==> src/rtl/song_seq_pkg.sv <==
// Shared types and constants for the song sequencer: FSM states, repeat modes and LFSR setup.
// Pure declarations; no logic or latency of its own.
package song_seq_pkg;

  typedef enum logic [1:0] {
    ST_PAUSED  = 2'd0,
    ST_PLAYING = 2'd1,
    ST_RESTART = 2'd2
  } state_e;

  localparam logic [1:0] RPT_STOP = 2'd0;
  localparam logic [1:0] RPT_ALL  = 2'd1;
  localparam logic [1:0] RPT_ONE  = 2'd2;

  localparam logic [7:0] LFSR_SEED = 8'hA5;
  // Right-shifting Galois form of x^8+x^6+x^5+x^4+1 (maximal length)
  localparam logic [7:0] LFSR_TAPS = 8'hB8;

  // Encoding 3 is an alias of repeat-all
  function automatic logic is_rpt_all(input logic [1:0] mode);
    return (mode == RPT_ALL) || (mode == 2'd3);
  endfunction

endpackage

==> src/rtl/song_lfsr.sv <==
// Free-running 8-bit Galois LFSR used as the shuffle source; steps every cycle, value is registered.
// No backpressure; synchronous active-low reset reloads the seed.
module song_lfsr
  import song_seq_pkg::*;
(
  input  logic       clk,
  input  logic       reset,
  output logic [7:0] lfsr
);

  logic [7:0] lfsr_q;
  logic [7:0] lfsr_d;

  always_comb begin
    lfsr_d = {1'b0, lfsr_q[7:1]};
    if (lfsr_q[0]) begin
      lfsr_d = lfsr_d ^ LFSR_TAPS;
    end
  end

  always_ff @(posedge clk) begin
    if (!reset) begin
      lfsr_q <= LFSR_SEED;
    end else begin
      lfsr_q <= lfsr_d;
    end
  end

  assign lfsr = lfsr_q;

endmodule

==> src/rtl/song_sequencer.sv <==
// Song selection and play/pause/restart control; outputs registered, one edge from inputs; no backpressure.
// Optional random next-song selection in repeat-all mode when SONG_SHUFFLE_EN is defined.
module song_sequencer
  import song_seq_pkg::*;
#(
  parameter  int NUM_SONGS = 4,
  localparam int SONG_W    = $clog2(NUM_SONGS)
) (
  input  logic              clk,
  input  logic              reset,
  input  logic              play_button,
  input  logic              next_button,
  input  logic              prev_button,
  input  logic              song_done,
  input  logic              autoplay,
  input  logic [1:0]        repeat_mode,
  output logic              play,
  output logic              reset_player,
  output logic [SONG_W-1:0] song
);

  localparam logic [SONG_W-1:0] LAST_SONG = SONG_W'(NUM_SONGS - 1);

  state_e            state_q, state_d;
  logic [SONG_W-1:0] song_q, song_d;
  logic              resume_q, resume_d;
  logic              play_q, play_d;
  logic              reset_player_q, reset_player_d;

  logic [SONG_W-1:0] inc_idx;
  logic [SONG_W-1:0] dec_idx;
  logic [SONG_W-1:0] adv_idx;

  assign inc_idx = (song_q == LAST_SONG) ? '0 : song_q + SONG_W'(1);
  assign dec_idx = (song_q == '0) ? LAST_SONG : song_q - SONG_W'(1);

`ifdef SONG_SHUFFLE_EN
  logic [7:0]        lfsr;
  logic [8:0]        cand_w;
  logic [SONG_W-1:0] cand;
  logic [SONG_W-1:0] shuf_idx;

  song_lfsr u_lfsr (
    .clk   (clk),
    .reset (reset),
    .lfsr  (lfsr)
  );

  // Bumping a collision by one keeps the pick in range and guarantees a change
  always_comb begin
    cand_w   = {1'b0, lfsr} % 9'(NUM_SONGS);
    cand     = SONG_W'(cand_w);
    shuf_idx = cand;
    if (cand == song_q) begin
      shuf_idx = (cand == LAST_SONG) ? '0 : cand + SONG_W'(1);
    end
    adv_idx = is_rpt_all(repeat_mode) ? shuf_idx : inc_idx;
  end
`else
  assign adv_idx = inc_idx;
`endif

  always_comb begin
    state_d  = state_q;
    song_d   = song_q;
    resume_d = resume_q;

    if (state_q == ST_RESTART) begin
      state_d = resume_q ? ST_PLAYING : ST_PAUSED;
    end else if (next_button) begin
      song_d   = adv_idx;
      state_d  = ST_RESTART;
      resume_d = 1'b0;
    end else if (prev_button) begin
      song_d   = dec_idx;
      state_d  = ST_RESTART;
      resume_d = 1'b0;
    end else if (song_done && (state_q == ST_PLAYING)) begin
      state_d = ST_RESTART;
      case (repeat_mode)
        RPT_ONE: begin
          resume_d = 1'b1;
        end
        RPT_STOP: begin
          song_d   = inc_idx;
          resume_d = (song_q == LAST_SONG) ? 1'b0 : autoplay;
        end
        default: begin
          song_d   = adv_idx;
          resume_d = autoplay;
        end
      endcase
    end else if (play_button) begin
      state_d = (state_q == ST_PLAYING) ? ST_PAUSED : ST_PLAYING;
    end

    play_d         = (state_d == ST_PLAYING);
    reset_player_d = (state_d == ST_RESTART);
  end

  always_ff @(posedge clk) begin
    if (!reset) begin
      state_q        <= ST_PAUSED;
      song_q         <= '0;
      resume_q       <= 1'b0;
      play_q         <= 1'b0;
      reset_player_q <= 1'b0;
    end else begin
      state_q        <= state_d;
      song_q         <= song_d;
      resume_q       <= resume_d;
      play_q         <= play_d;
      reset_player_q <= reset_player_d;
    end
  end

  assign play         = play_q;
  assign reset_player = reset_player_q;
  assign song         = song_q;

  a_song_in_range : assert property (@(posedge clk) disable iff (!reset)
    int'(song_q) < NUM_SONGS);
  a_restart_one_cycle : assert property (@(posedge clk) disable iff (!reset)
    (state_q == ST_RESTART) |=> (state_q != ST_RESTART));
  a_outputs_exclusive : assert property (@(posedge clk) disable iff (!reset)
    !(play_q && reset_player_q));

endmodule

==> config.mk <==
export PLATFORM = asap7
export DESIGN_NAME = song_sequencer
export DESIGN_NICKNAME = d
export VERILOG_FILES = /design/src/rtl/song_seq_pkg.sv /design/src/rtl/song_lfsr.sv /design/src/rtl/song_sequencer.sv
export SDC_FILE = /design/constraint.sdc
export NUM_CORES = 1
export LEC_CHECK = 0
export BUFFER_PORTS_ARGS = -buffer_cell BUFx2_ASAP7_75t_R
export CAP_MARGIN = 20
export CELL_PAD_IN_SITES_DETAIL_PLACEMENT = 1
export CELL_PAD_IN_SITES_GLOBAL_PLACEMENT = 1
export CORE_MARGIN = 1.2
export CORE_UTILIZATION = 35
export CORNER = TC
export CTS_CLUSTER_SIZE = 14
export DETAILED_ROUTE_END_ITERATION = 8
export HOLD_SLACK_MARGIN = 5.0
export PLACE_DENSITY = 0.73
export SLEW_MARGIN = 20
export SYNTH_ARGS = -nofsm -noshare
export SYNTH_HDL_FRONTEND = slang
export SYNTH_SLANG_ARGS = --single-unit
export TNS_END_PERCENT = 50
==> constraint.sdc <==
# times in ps, capacitances in fF
create_clock -name clk -period 400 [get_ports clk]
set_input_delay 40 -clock clk [delete_from_list [all_inputs] [get_ports clk]]
set_output_delay 40 -clock clk [all_outputs]
set_load 2 [all_outputs]
==> results.sh, run 1 <==
export IMPL_status="finished clean"
export IMPL_reg2reg_slack_ps=184
export IMPL_grt_pass1_wl_um=176
export IMPL_cts_hold_buf=0
export IMPL_r2r_cells=5
export IMPL_fin_crit_ps=216
export IMPL_fmax_mhz=4630
export IMPL_cts_sinks=7
export IMPL_p_leak_nw=5.59
export IMPL_cts_repair_resized=0
export IMPL_core_area_um2=14.9
export IMPL_critical_path_slowest_cell="DFFHQNx1"
export IMPL_final_area_um2=7.57
export IMPL_dp_hpwl_um=85.5
export IMPL_start_util=0.380
export IMPL_clk_latency_ps=37
export IMPL_regToRegEndpoint="song[1]"
export IMPL_route_m3_wl_um=43
export IMPL_layout_common_cells="BUFx2 (16), INVx1 (10), DFFHQNx1 (7)"
export IMPL_avgSynthCellArea_um2=0.118
export IMPL_worstSetupStartpointType="flop"
export IMPL_overflow=0
export IMPL_die_height_um=6.42
export IMPL_syn2layout_area_growth_pct=33.8
export IMPL_hold_class="in -> reg"
export IMPL_nets=73
export IMPL_die_area_um2=41.2
export IMPL_wl_m2_um=37
export IMPL_drv_slew=0
export IMPL_yosysUniqueCellTypes=20
export IMPL_via_per_inst=4.52
export IMPL_cp_arrival_ps=241
export IMPL_nFillCells=116
export IMPL_gp_congestion=0.474
export IMPL_rsz0062_at_grt="no"
export IMPL_htreeDepth=1
export IMPL_irDropWorstVdd_uv=1480
export IMPL_skew_ps=2.00
export IMPL_routedWlPerCell_um=1.04
export IMPL_drt_iter0_drc=8
export IMPL_relSlewSlack=0.809
export IMPL_routed_top_layer="M5"
export IMPL_critPathKind="reg -> reg"
export IMPL_finalSetupViolCount=0
export IMPL_drt_wl_total_um=95
export IMPL_power_density_nw_per_um2=8450
export IMPL_layout_commonest_cell="BUFx2"
export IMPL_end_kind="flop"
export IMPL_synth_cell_area_um2=5.66
export IMPL_synth_seq_cells=7
export IMPL_grt_pass1_vias=433
export IMPL_syn_inst=48
export IMPL_hold_violations=0
export IMPL_port_buffers=12
export IMPL_cp_max_fo=5
export IMPL_cts_root_buf="BUFx2"
export IMPL_track_usage=0.0337
export IMPL_io_pin_count=13
export IMPL_worstPathRequired_ps=425
export IMPL_synth_warnings=1
export IMPL_rows=14
export IMPL_cp_endpoint="song[1]"
export IMPL_crit_start="state_q[0]"
export IMPL_diodes=0
export IMPL_drive_gt1_frac=0.429
export IMPL_die_w_um=6.42
export IMPL_ys_seq_area_frac=0.361
export IMPL_maxCapViolCount=0
export IMPL_fin_crit_sh=0.540
export IMPL_cpPeakStageDelay_ps=69
export IMPL_grt_max_degree=8
export IMPL_r2r_start="state_q[0]"
export IMPL_syn_num_nets=57
export IMPL_cp_num_buf_inv=1
export IMPL_postLayoutCoreUtil=0.508
export IMPL_crit_path_cell_trace="INVx2, OA211x2, AO21x1, AND3x1, OA21x2"
export IMPL_clkTransAtPathRegs_ps=15
export IMPL_numCtsBuffers=3
export IMPL_finalPower_w=0.0000639
export IMPL_crit_cells=5
export IMPL_drc=0
export IMPL_ant_nets=0
export IMPL_critPathTopFamily="compound AO/OA/AOI/OAI gates"
export IMPL_placed_area_um2=7.28
export IMPL_cts_setup_buffers=0
export IMPL_dr_pass1_iters=2
export IMPL_wl_m4_um=9
export IMPL_cts_tree="built"
export IMPL_final_setup_tns_ps=0
export IMPL_cts_buffer_depth=2
export IMPL_vias=411
export IMPL_tightest_slew_ps=61.1
## how the worst min path moves through the flow
| stage | from | end | slack (ps) | cells past startpoint |
|---|---|---|---|---|
| final | reset | play | 27 | 2 |
| after global routing | reset | state_q[0] | 26 | 2 |
| after CTS | reset | play | 27 | 2 |
| after detailed placement | reset | play | 68 | 2 |
| after global placement | reset | state_q[0] | 68 | 2 |
| after floorplan | reset | play | 42 | 1 |
## cells in the mapped netlist
cell / n / share of area
INVx2: 1 / 0.010
XNOR2x1: 1 / 0.031
AOI22x1: 1 / 0.026
OA211x2: 2 / 0.041
AND2x2: 2 / 0.031
AND3x1: 1 / 0.015
INVx1: 10 / 0.077
XNOR2x2: 1 / 0.028
OA21x2: 2 / 0.036
AND4x1: 2 / 0.036
AO21x1: 4 / 0.062
OR2x2: 2 / 0.031
AO22x1: 1 / 0.023
AOI21x1: 2 / 0.041
BUFx2: 1 / 0.013
NOR2x1: 2 / 0.031
OR3x1: 3 / 0.046
DFFHQNx1: 7 / 0.36
XOR2x2: 1 / 0.028
NAND2x1: 2 / 0.031
## layout make-up
class | instances | area, um^2 | area share
multi-input combinational | 29 | 3.05 | 0.403
sequential | 7 | 2.04 | 0.270
timing repair buffer | 12 | 0.875 | 0.116
tap | 28 | 0.816 | 0.108
inverter | 11 | 0.496 | 0.0655
clock buffer | 4 | 0.292 | 0.0385
## power by group
| group | total, W | internal [W] | switching [W] |
|---|---|---|---|
| Sequential | 0.0000282 | 0.0000249 | 0.00000324 |
| Clock | 0.0000173 | 0.0000100 | 0.00000722 |
| Combinational | 0.0000185 | 0.0000103 | 0.00000819 |
| Total | 0.0000639 | 0.0000453 | 0.0000186 |
## per-stage QoR
stage	worst slack, ps	hold WS (ps)	std cells
floorplan	192	42.1	48
global placement	184	68.4	87
detailed placement	182	68.1	87
CTS	183	27.1	91
global route	174	25.7	91
finish	184	26.6	91
## per-layer routing
| metal | up-vias | global-route usage |
|---|---|---|
| M1 | 183 | - |
| M2 | 208 | 0.0597 |
| M3 | 15 | 0.0656 |
| M4 | 5 | 0.0172 |
| M5 | 0 | 0.0238 |
| M6 | 0 | 0 |
| M7 | - | 0 |
## worst reg2reg max path, delay by kind of cell, from the launching register on
kind / cells / stage delay [ps]
and+or+nand+nor: 1 / 29
DFF: 1 / 69
AOI/OAI and AO/OA: 3 / 81
buffers and inverters: 1 / 24
## sequential cells by signal, summed over array words and instances (netlist names)
register and cells:
song 2, state_q 2, resume_q 1, reset_player 1, play 1
## cell families after synthesis
family | share of synthesized area
flops | 0.361
buf+inv | 0.101
compound gates | 0.229
xor+xnor | 0.0876
simple gates | 0.222
No activity file was read; power rests on OpenSTA's default activity.
==> inputs of run 2 (changes only) <==
- ABC_AREA: default -> 1
- PLACE_DENSITY: 0.73 -> 0.7
- clock period: 400 -> 210 ps (I/O delays scaled with it)
==> run 2 against run 1 <==
Compared with the run above:
- flip-flop and latch count is the same
- critical path depth grew 1
- worst hold slack worse by 17 ps
- critical path type unchanged
- critical endpoint is now play
==> results.sh, run 2 <==
export IMPL_status="finished clean"
export IMPL_drt_iter0_drc=2
export IMPL_end_kind="flop"
export IMPL_skew_ps=1.60
export IMPL_ant_nets=0
export IMPL_die_area_um2=48.6
export IMPL_synth_common_cells="INVx1 (10), NAND2x1 (9), DFFHQNx1 (7), NOR2x1 (7), NOR2x2 (5)"
export IMPL_grt_pass1_wl_um=198
export IMPL_diodes=0
export IMPL_synth_top_cell_area_share=0.279
export IMPL_synth_seq_cells=7
export IMPL_cpPeakStageDelay_ps=71
export IMPL_syn_num_nets=70
export IMPL_core_area_um2=19.4
export IMPL_tightest_slew_ps=56.2
export IMPL_final_setup_tns_ps=0
export IMPL_relSlewSlack=0.824
export IMPL_gp_congestion=0.455
export IMPL_drive_gt1_frac=0.449
export IMPL_cts_hold_buf=0
export IMPL_syn_inst=61
export IMPL_fin_ws_ps=21.8
export IMPL_cts_buffer_depth=2
export IMPL_yosysUniqueCellTypes=18
export IMPL_critical_path_slowest_cell="DFFHQNx1"
export IMPL_via_per_inst=4.22
export IMPL_finalSetupViolCount=0
export IMPL_nets=88
export IMPL_dr_pass1_iters=3
export IMPL_synth_cell_area_um2=7.32
export IMPL_synthArstFlopShare=0
export IMPL_synth_most_common_cell="INVx1"
export IMPL_clkTransAtPathRegs_ps=15
export IMPL_drv_slew=0
export IMPL_overflow=0
export IMPL_yosysTopAreaCell="DFFHQNx1"
export IMPL_avgSynthCellArea_um2=0.120
export IMPL_htreeDepth=1
export IMPL_synth_ff_type="DFFHQNx1"
export IMPL_port_buffers=12
export IMPL_cts_sinks=7
export IMPL_worstPathRequired_ps=242
export IMPL_p_leak_nw=6.84
export IMPL_fin_crit_sh=0.896
export IMPL_clk_latency_ps=37
export IMPL_maxCapViolCount=0
export IMPL_critPathTopFamily="simple AND/OR/NAND/NOR gates"
export IMPL_whs_ps=9.19
export IMPL_fin_crit_ps=188
export IMPL_cp_num_buf_inv=1
export IMPL_worstSetupStartpointType="flop"
export IMPL_start_util=0.378
export IMPL_fmax_mhz=5310
export IMPL_cp_arrival_ps=220
export IMPL_grt_max_degree=6
export IMPL_synthTopCellsByArea="DFFHQNx1 (28%), NAND2x1 (11%), NOR2x2 (10%), NOR2x1 (8.4%), OAI21x1 (6.4%)"
export IMPL_cp_max_fo=4
export IMPL_routedWlPerCell_um=0.991
export IMPL_cts_setup_buffers=0
export IMPL_vias=464
export IMPL_preCtsSetupSlack_ps=18.7
export IMPL_cts_root_buf="BUFx2"
export IMPL_layout_common_cells="BUFx2 (16), INVx1 (10), NAND2x1 (9)"
export IMPL_cts_repair_resized=0
export IMPL_critPathKind="reg -> reg"
export IMPL_irDropWorstVdd_uv=2950
export IMPL_drc=0
export IMPL_die_w_um=6.97
export IMPL_crit_path_cell_trace="INVx3, NOR2x2, NOR2x2, NOR2x2, NAND3x2, NOR2x2"
export IMPL_syn2layout_area_growth_pct=29.9
export IMPL_rows=16
export IMPL_die_height_um=6.97
export IMPL_cp_common_cell="NOR2x2"
export IMPL_drt_wl_total_um=109
export IMPL_track_usage=0.0329
export IMPL_synth_warnings=1
export IMPL_dp_hpwl_um=104
export IMPL_finalPower_w=0.000131
export IMPL_numCtsBuffers=3
export IMPL_cts_tree="built"
export IMPL_grt_pass1_vias=519
export IMPL_power_density_nw_per_um2=13800
export IMPL_io_pin_count=13
export IMPL_hold_violations=0
export IMPL_layout_commonest_cell="BUFx2"
export IMPL_hold_class="in -> reg"
export IMPL_ys_seq_area_frac=0.279
export IMPL_rsz0062_at_grt="no"
==> run 2: changes by cell type after synthesis, moves of 4 or more <==
cell / change
NAND2x1: +7
NOR2x2: +5
AO21x1: -4
NOR2x1: +5
OAI21x1: +4
==> run 2: per-stage QoR <==
stage | instance area, um^2 | util | cells
5_1_grt | 9.51 | 0.491 | 110
3_3_place_gp | 9.21 | 0.476 | 106
6_report | 9.51 | 0.491 | 110
2_1_floorplan | 7.32 | - | 61
3_5_place_dp | 9.21 | 0.476 | 106
4_1_cts | 9.51 | 0.491 | 110
==> run 2: report_power, final <==
part           internal [W]  switching, W   total, W
logic             0.0000205     0.0000262  0.0000467
registers         0.0000463    0.00000406  0.0000504
clock network     0.0000192     0.0000146  0.0000338
==> run 2: worst paths after layout <==
path / startpoint / to / slack (ps) / depth (start not counted)
setup reg to reg: state_q[0] / play / 22 / 6
setup / recovery: state_q[0] / play / 22 / 6
hold reg to reg: resume_q / resume_q / 66 / 3
hold / removal: reset / resume_q / 9 / 3
==> run 2: worst register-to-register path, stage by stage, from the launching register on <==
cell and delay, ps:
DFFHQNx1 71, INVx3 24, NOR2x2 15, NOR2x2 15, NOR2x2 19, NAND3x2 28, NOR2x2 12
==> run 2: cell type report <==
cell class | count | area, um^2
inverter | 15 | 0.773
multi-input combinational | 39 | 4.51
tap | 32 | 0.933
timing repair buffer | 13 | 0.962
clock buffer | 4 | 0.292
sequential | 7 | 2.04
fill | 149 | 9.86
==> run 2: cell families after synthesis <==
family | share of synthesized area
flip-flops | 0.279
buffers and inverters | 0.106
XOR/XNOR | 0.0438
AND/OR/NAND/NOR | 0.418
AO/OA/AOI/OAI | 0.153
==> run 2: routing by layer <==
metal	vias to the layer above	GRT usage	wire length (um)	part of all wire
M1	214	-	-	-
M2	221	0.0618	41	0.38
M3	17	0.0611	51	0.47
M4	12	0.0161	6	0.055
M5	0	0.0235	9	0.083
M6	0	0	0	0
M7	-	0	0	0
==> inputs of run 3 (changes only) <==
- CAP_MARGIN: 20 -> default
- SETUP_SLACK_MARGIN: default -> 40.0
==> run 3 against run 2 <==
Compared with the run above:
- utilization increased by 0.90 points
- setup slack improved by 0.63 ps
- combinational power up 3%
- critical endpoint unchanged
- largest cell class unchanged
- power is 1.8% higher
==> results.sh, run 3 (synthesis gave the netlist of run 2 again) <==
export IMPL_status="finished clean"
export IMPL_cts_sinks=7
export IMPL_drt_iter0_drc=0
export IMPL_grt_m4_usage=0.0221
export IMPL_finalPower_w=0.000133
export IMPL_critical_path_slowest_cell="DFFHQNx2"
export IMPL_worstSetupStartpointType="flop"
export IMPL_diodes=0
export IMPL_die_area_um2=48.6
export IMPL_cts_hold_buf=0
export IMPL_fin_cells=111
export IMPL_cts_tree="built"
export IMPL_tightest_slew_ps=45.7
export IMPL_clk_latency_ps=37
export IMPL_die_height_um=6.97
export IMPL_fin_ws_ps=22.4
export IMPL_crit_path_cell_trace="INVx3, NOR2x2, NOR2x2, NOR2x2, NAND3x2, NOR2x2"
export IMPL_skew_ps=1.88
export IMPL_r2r_start="state_q[0]"
export IMPL_gp_congestion=0.450
export IMPL_hold_violations=0
export IMPL_m2_usage=0.0582
export IMPL_grt_use_m3=0.0669
export IMPL_grt_max_degree=6
export IMPL_relSlewSlack=0.857
export IMPL_cpPeakStageDelay_ps=74
export IMPL_final_setup_tns_ps=0
export IMPL_cp_arrival_ps=222
export IMPL_critPathKind="reg -> reg"
export IMPL_irDropWorstVdd_uv=4360
export IMPL_fin_crit_ps=188
export IMPL_drc=0
export IMPL_cts_buffer_depth=2
export IMPL_drt_wl_total_um=115
export IMPL_power_density_nw_per_um2=13800
export IMPL_cp_common_cell="NOR2x2"
export IMPL_reg2reg_slack_ps=22
export IMPL_fmax_mhz=5330
export IMPL_fin_crit_sh=0.893
export IMPL_core_area_um2=19.4
export IMPL_regToRegEndpoint="play"
export IMPL_syn2layout_area_growth_pct=32.3
export IMPL_routedWlPerCell_um=1.04
export IMPL_via_per_inst=4.42
export IMPL_worstPathRequired_ps=244
export IMPL_dp_hpwl_um=102
export IMPL_crit_start="state_q[0]"
export IMPL_htreeDepth=1
export IMPL_wl_m2_um=42
export IMPL_r2r_cells=6
export IMPL_cts_root_buf="BUFx2"
export IMPL_preCtsSetupSlack_ps=16.7
export IMPL_track_usage=0.0343
export IMPL_clkTransAtPathRegs_ps=15
export IMPL_grt_pass1_wl_um=207
export IMPL_io_pin_count=13
export IMPL_start_util=0.378
export IMPL_drv_slew=0
export IMPL_layout_commonest_cell="BUFx2"
export IMPL_route_m3_wl_um=56
export IMPL_port_buffers=12
export IMPL_finalSetupViolCount=0
export IMPL_die_w_um=6.97
export IMPL_numCtsBuffers=3
export IMPL_nets=89
export IMPL_hold_class="in -> reg"
export IMPL_grt_busiest_layer="M3"
export IMPL_dr_pass1_iters=1
export IMPL_cp_endpoint="play"
export IMPL_end_kind="flop"
export IMPL_wl_m4_um=7
export IMPL_rows=16
export IMPL_layout_common_cells="BUFx2 (16), INVx1 (10), NAND2x1 (8)"
export IMPL_vias=491
export IMPL_ant_nets=0
export IMPL_dp_cells=105
export IMPL_rsz0062_at_grt="yes"
export IMPL_maxCapViolCount=0
export IMPL_p_leak_nw=7.09
export IMPL_cp_max_fo=4
export IMPL_grt_pass1_vias=531
export IMPL_drive_gt1_frac=0.494
export IMPL_overflow=0
==> run 3: cell type report <==
class | instances | area (um^2)
inverter | 15 | 0.773
clock buffer | 4 | 0.292
tap | 32 | 0.933
fill | 147 | 9.68
timing repair buffer | 14 | 1.05
multi-input combinational | 39 | 4.56
sequential | 7 | 2.07
==> run 3: metal layers <==
| metal | share of wire | vias up |
|---|---|---|
| M1 | - | 216 |
| M2 | 0.37 | 247 |
| M3 | 0.49 | 16 |
| M4 | 0.061 | 12 |
| M5 | 0.078 | 0 |
| M6 | 0 | 0 |
| M7 | 0 | - |
==> run 3: worst min-delay path by stage <==
stage / slack, ps / depth (start not counted) / to / from
after detailed placement: 49 / 2 / state_q[1] / reset
final: 8 / 2 / state_q[1] / reset
after CTS: 7 / 2 / state_q[1] / reset
after global routing: 7 / 2 / state_q[1] / reset
after floorplan: 21 / 1 / state_q[1] / reset
after global placement: 49 / 2 / state_q[1] / reset
==> run 3: power breakdown <==
part	leakage, nW	internal (W)	switching (W)
Sequential	1.69	0.0000466	0.00000498
Combinational	5.13	0.0000215	0.0000264
Clock	0.273	0.0000191	0.0000147
==> run 3: metrics by stage <==
step | utilization | hold slack (ps) | instance area [um^2]
after floorplan | - | 21.4 | 7.33
after global placement | 0.472 | 49.2 | 9.14
after detailed placement | 0.472 | 49.2 | 9.14
after CTS | 0.492 | 7.20 | 9.54
after global routing | 0.500 | 6.64 | 9.68
final | 0.500 | 7.54 | 9.68
==> run 3: worst max-delay path, delay by kind of cell (launching register included) <==
kind / cells / cell delay [ps]
flip-flops: 1 / 74
AND/OR/NAND/NOR: 5 / 86
buffers and inverters: 1 / 22
==> run 3: repair_timing <==
action | CTS | global route
cloned | 0 | 0
resized for setup | 1 | 1
endpoints found under the setup margin | 8 | 9
pin swaps | 4 | 2
endpoints found under the hold margin | 0 | 0
setup buffers | 1 | 1
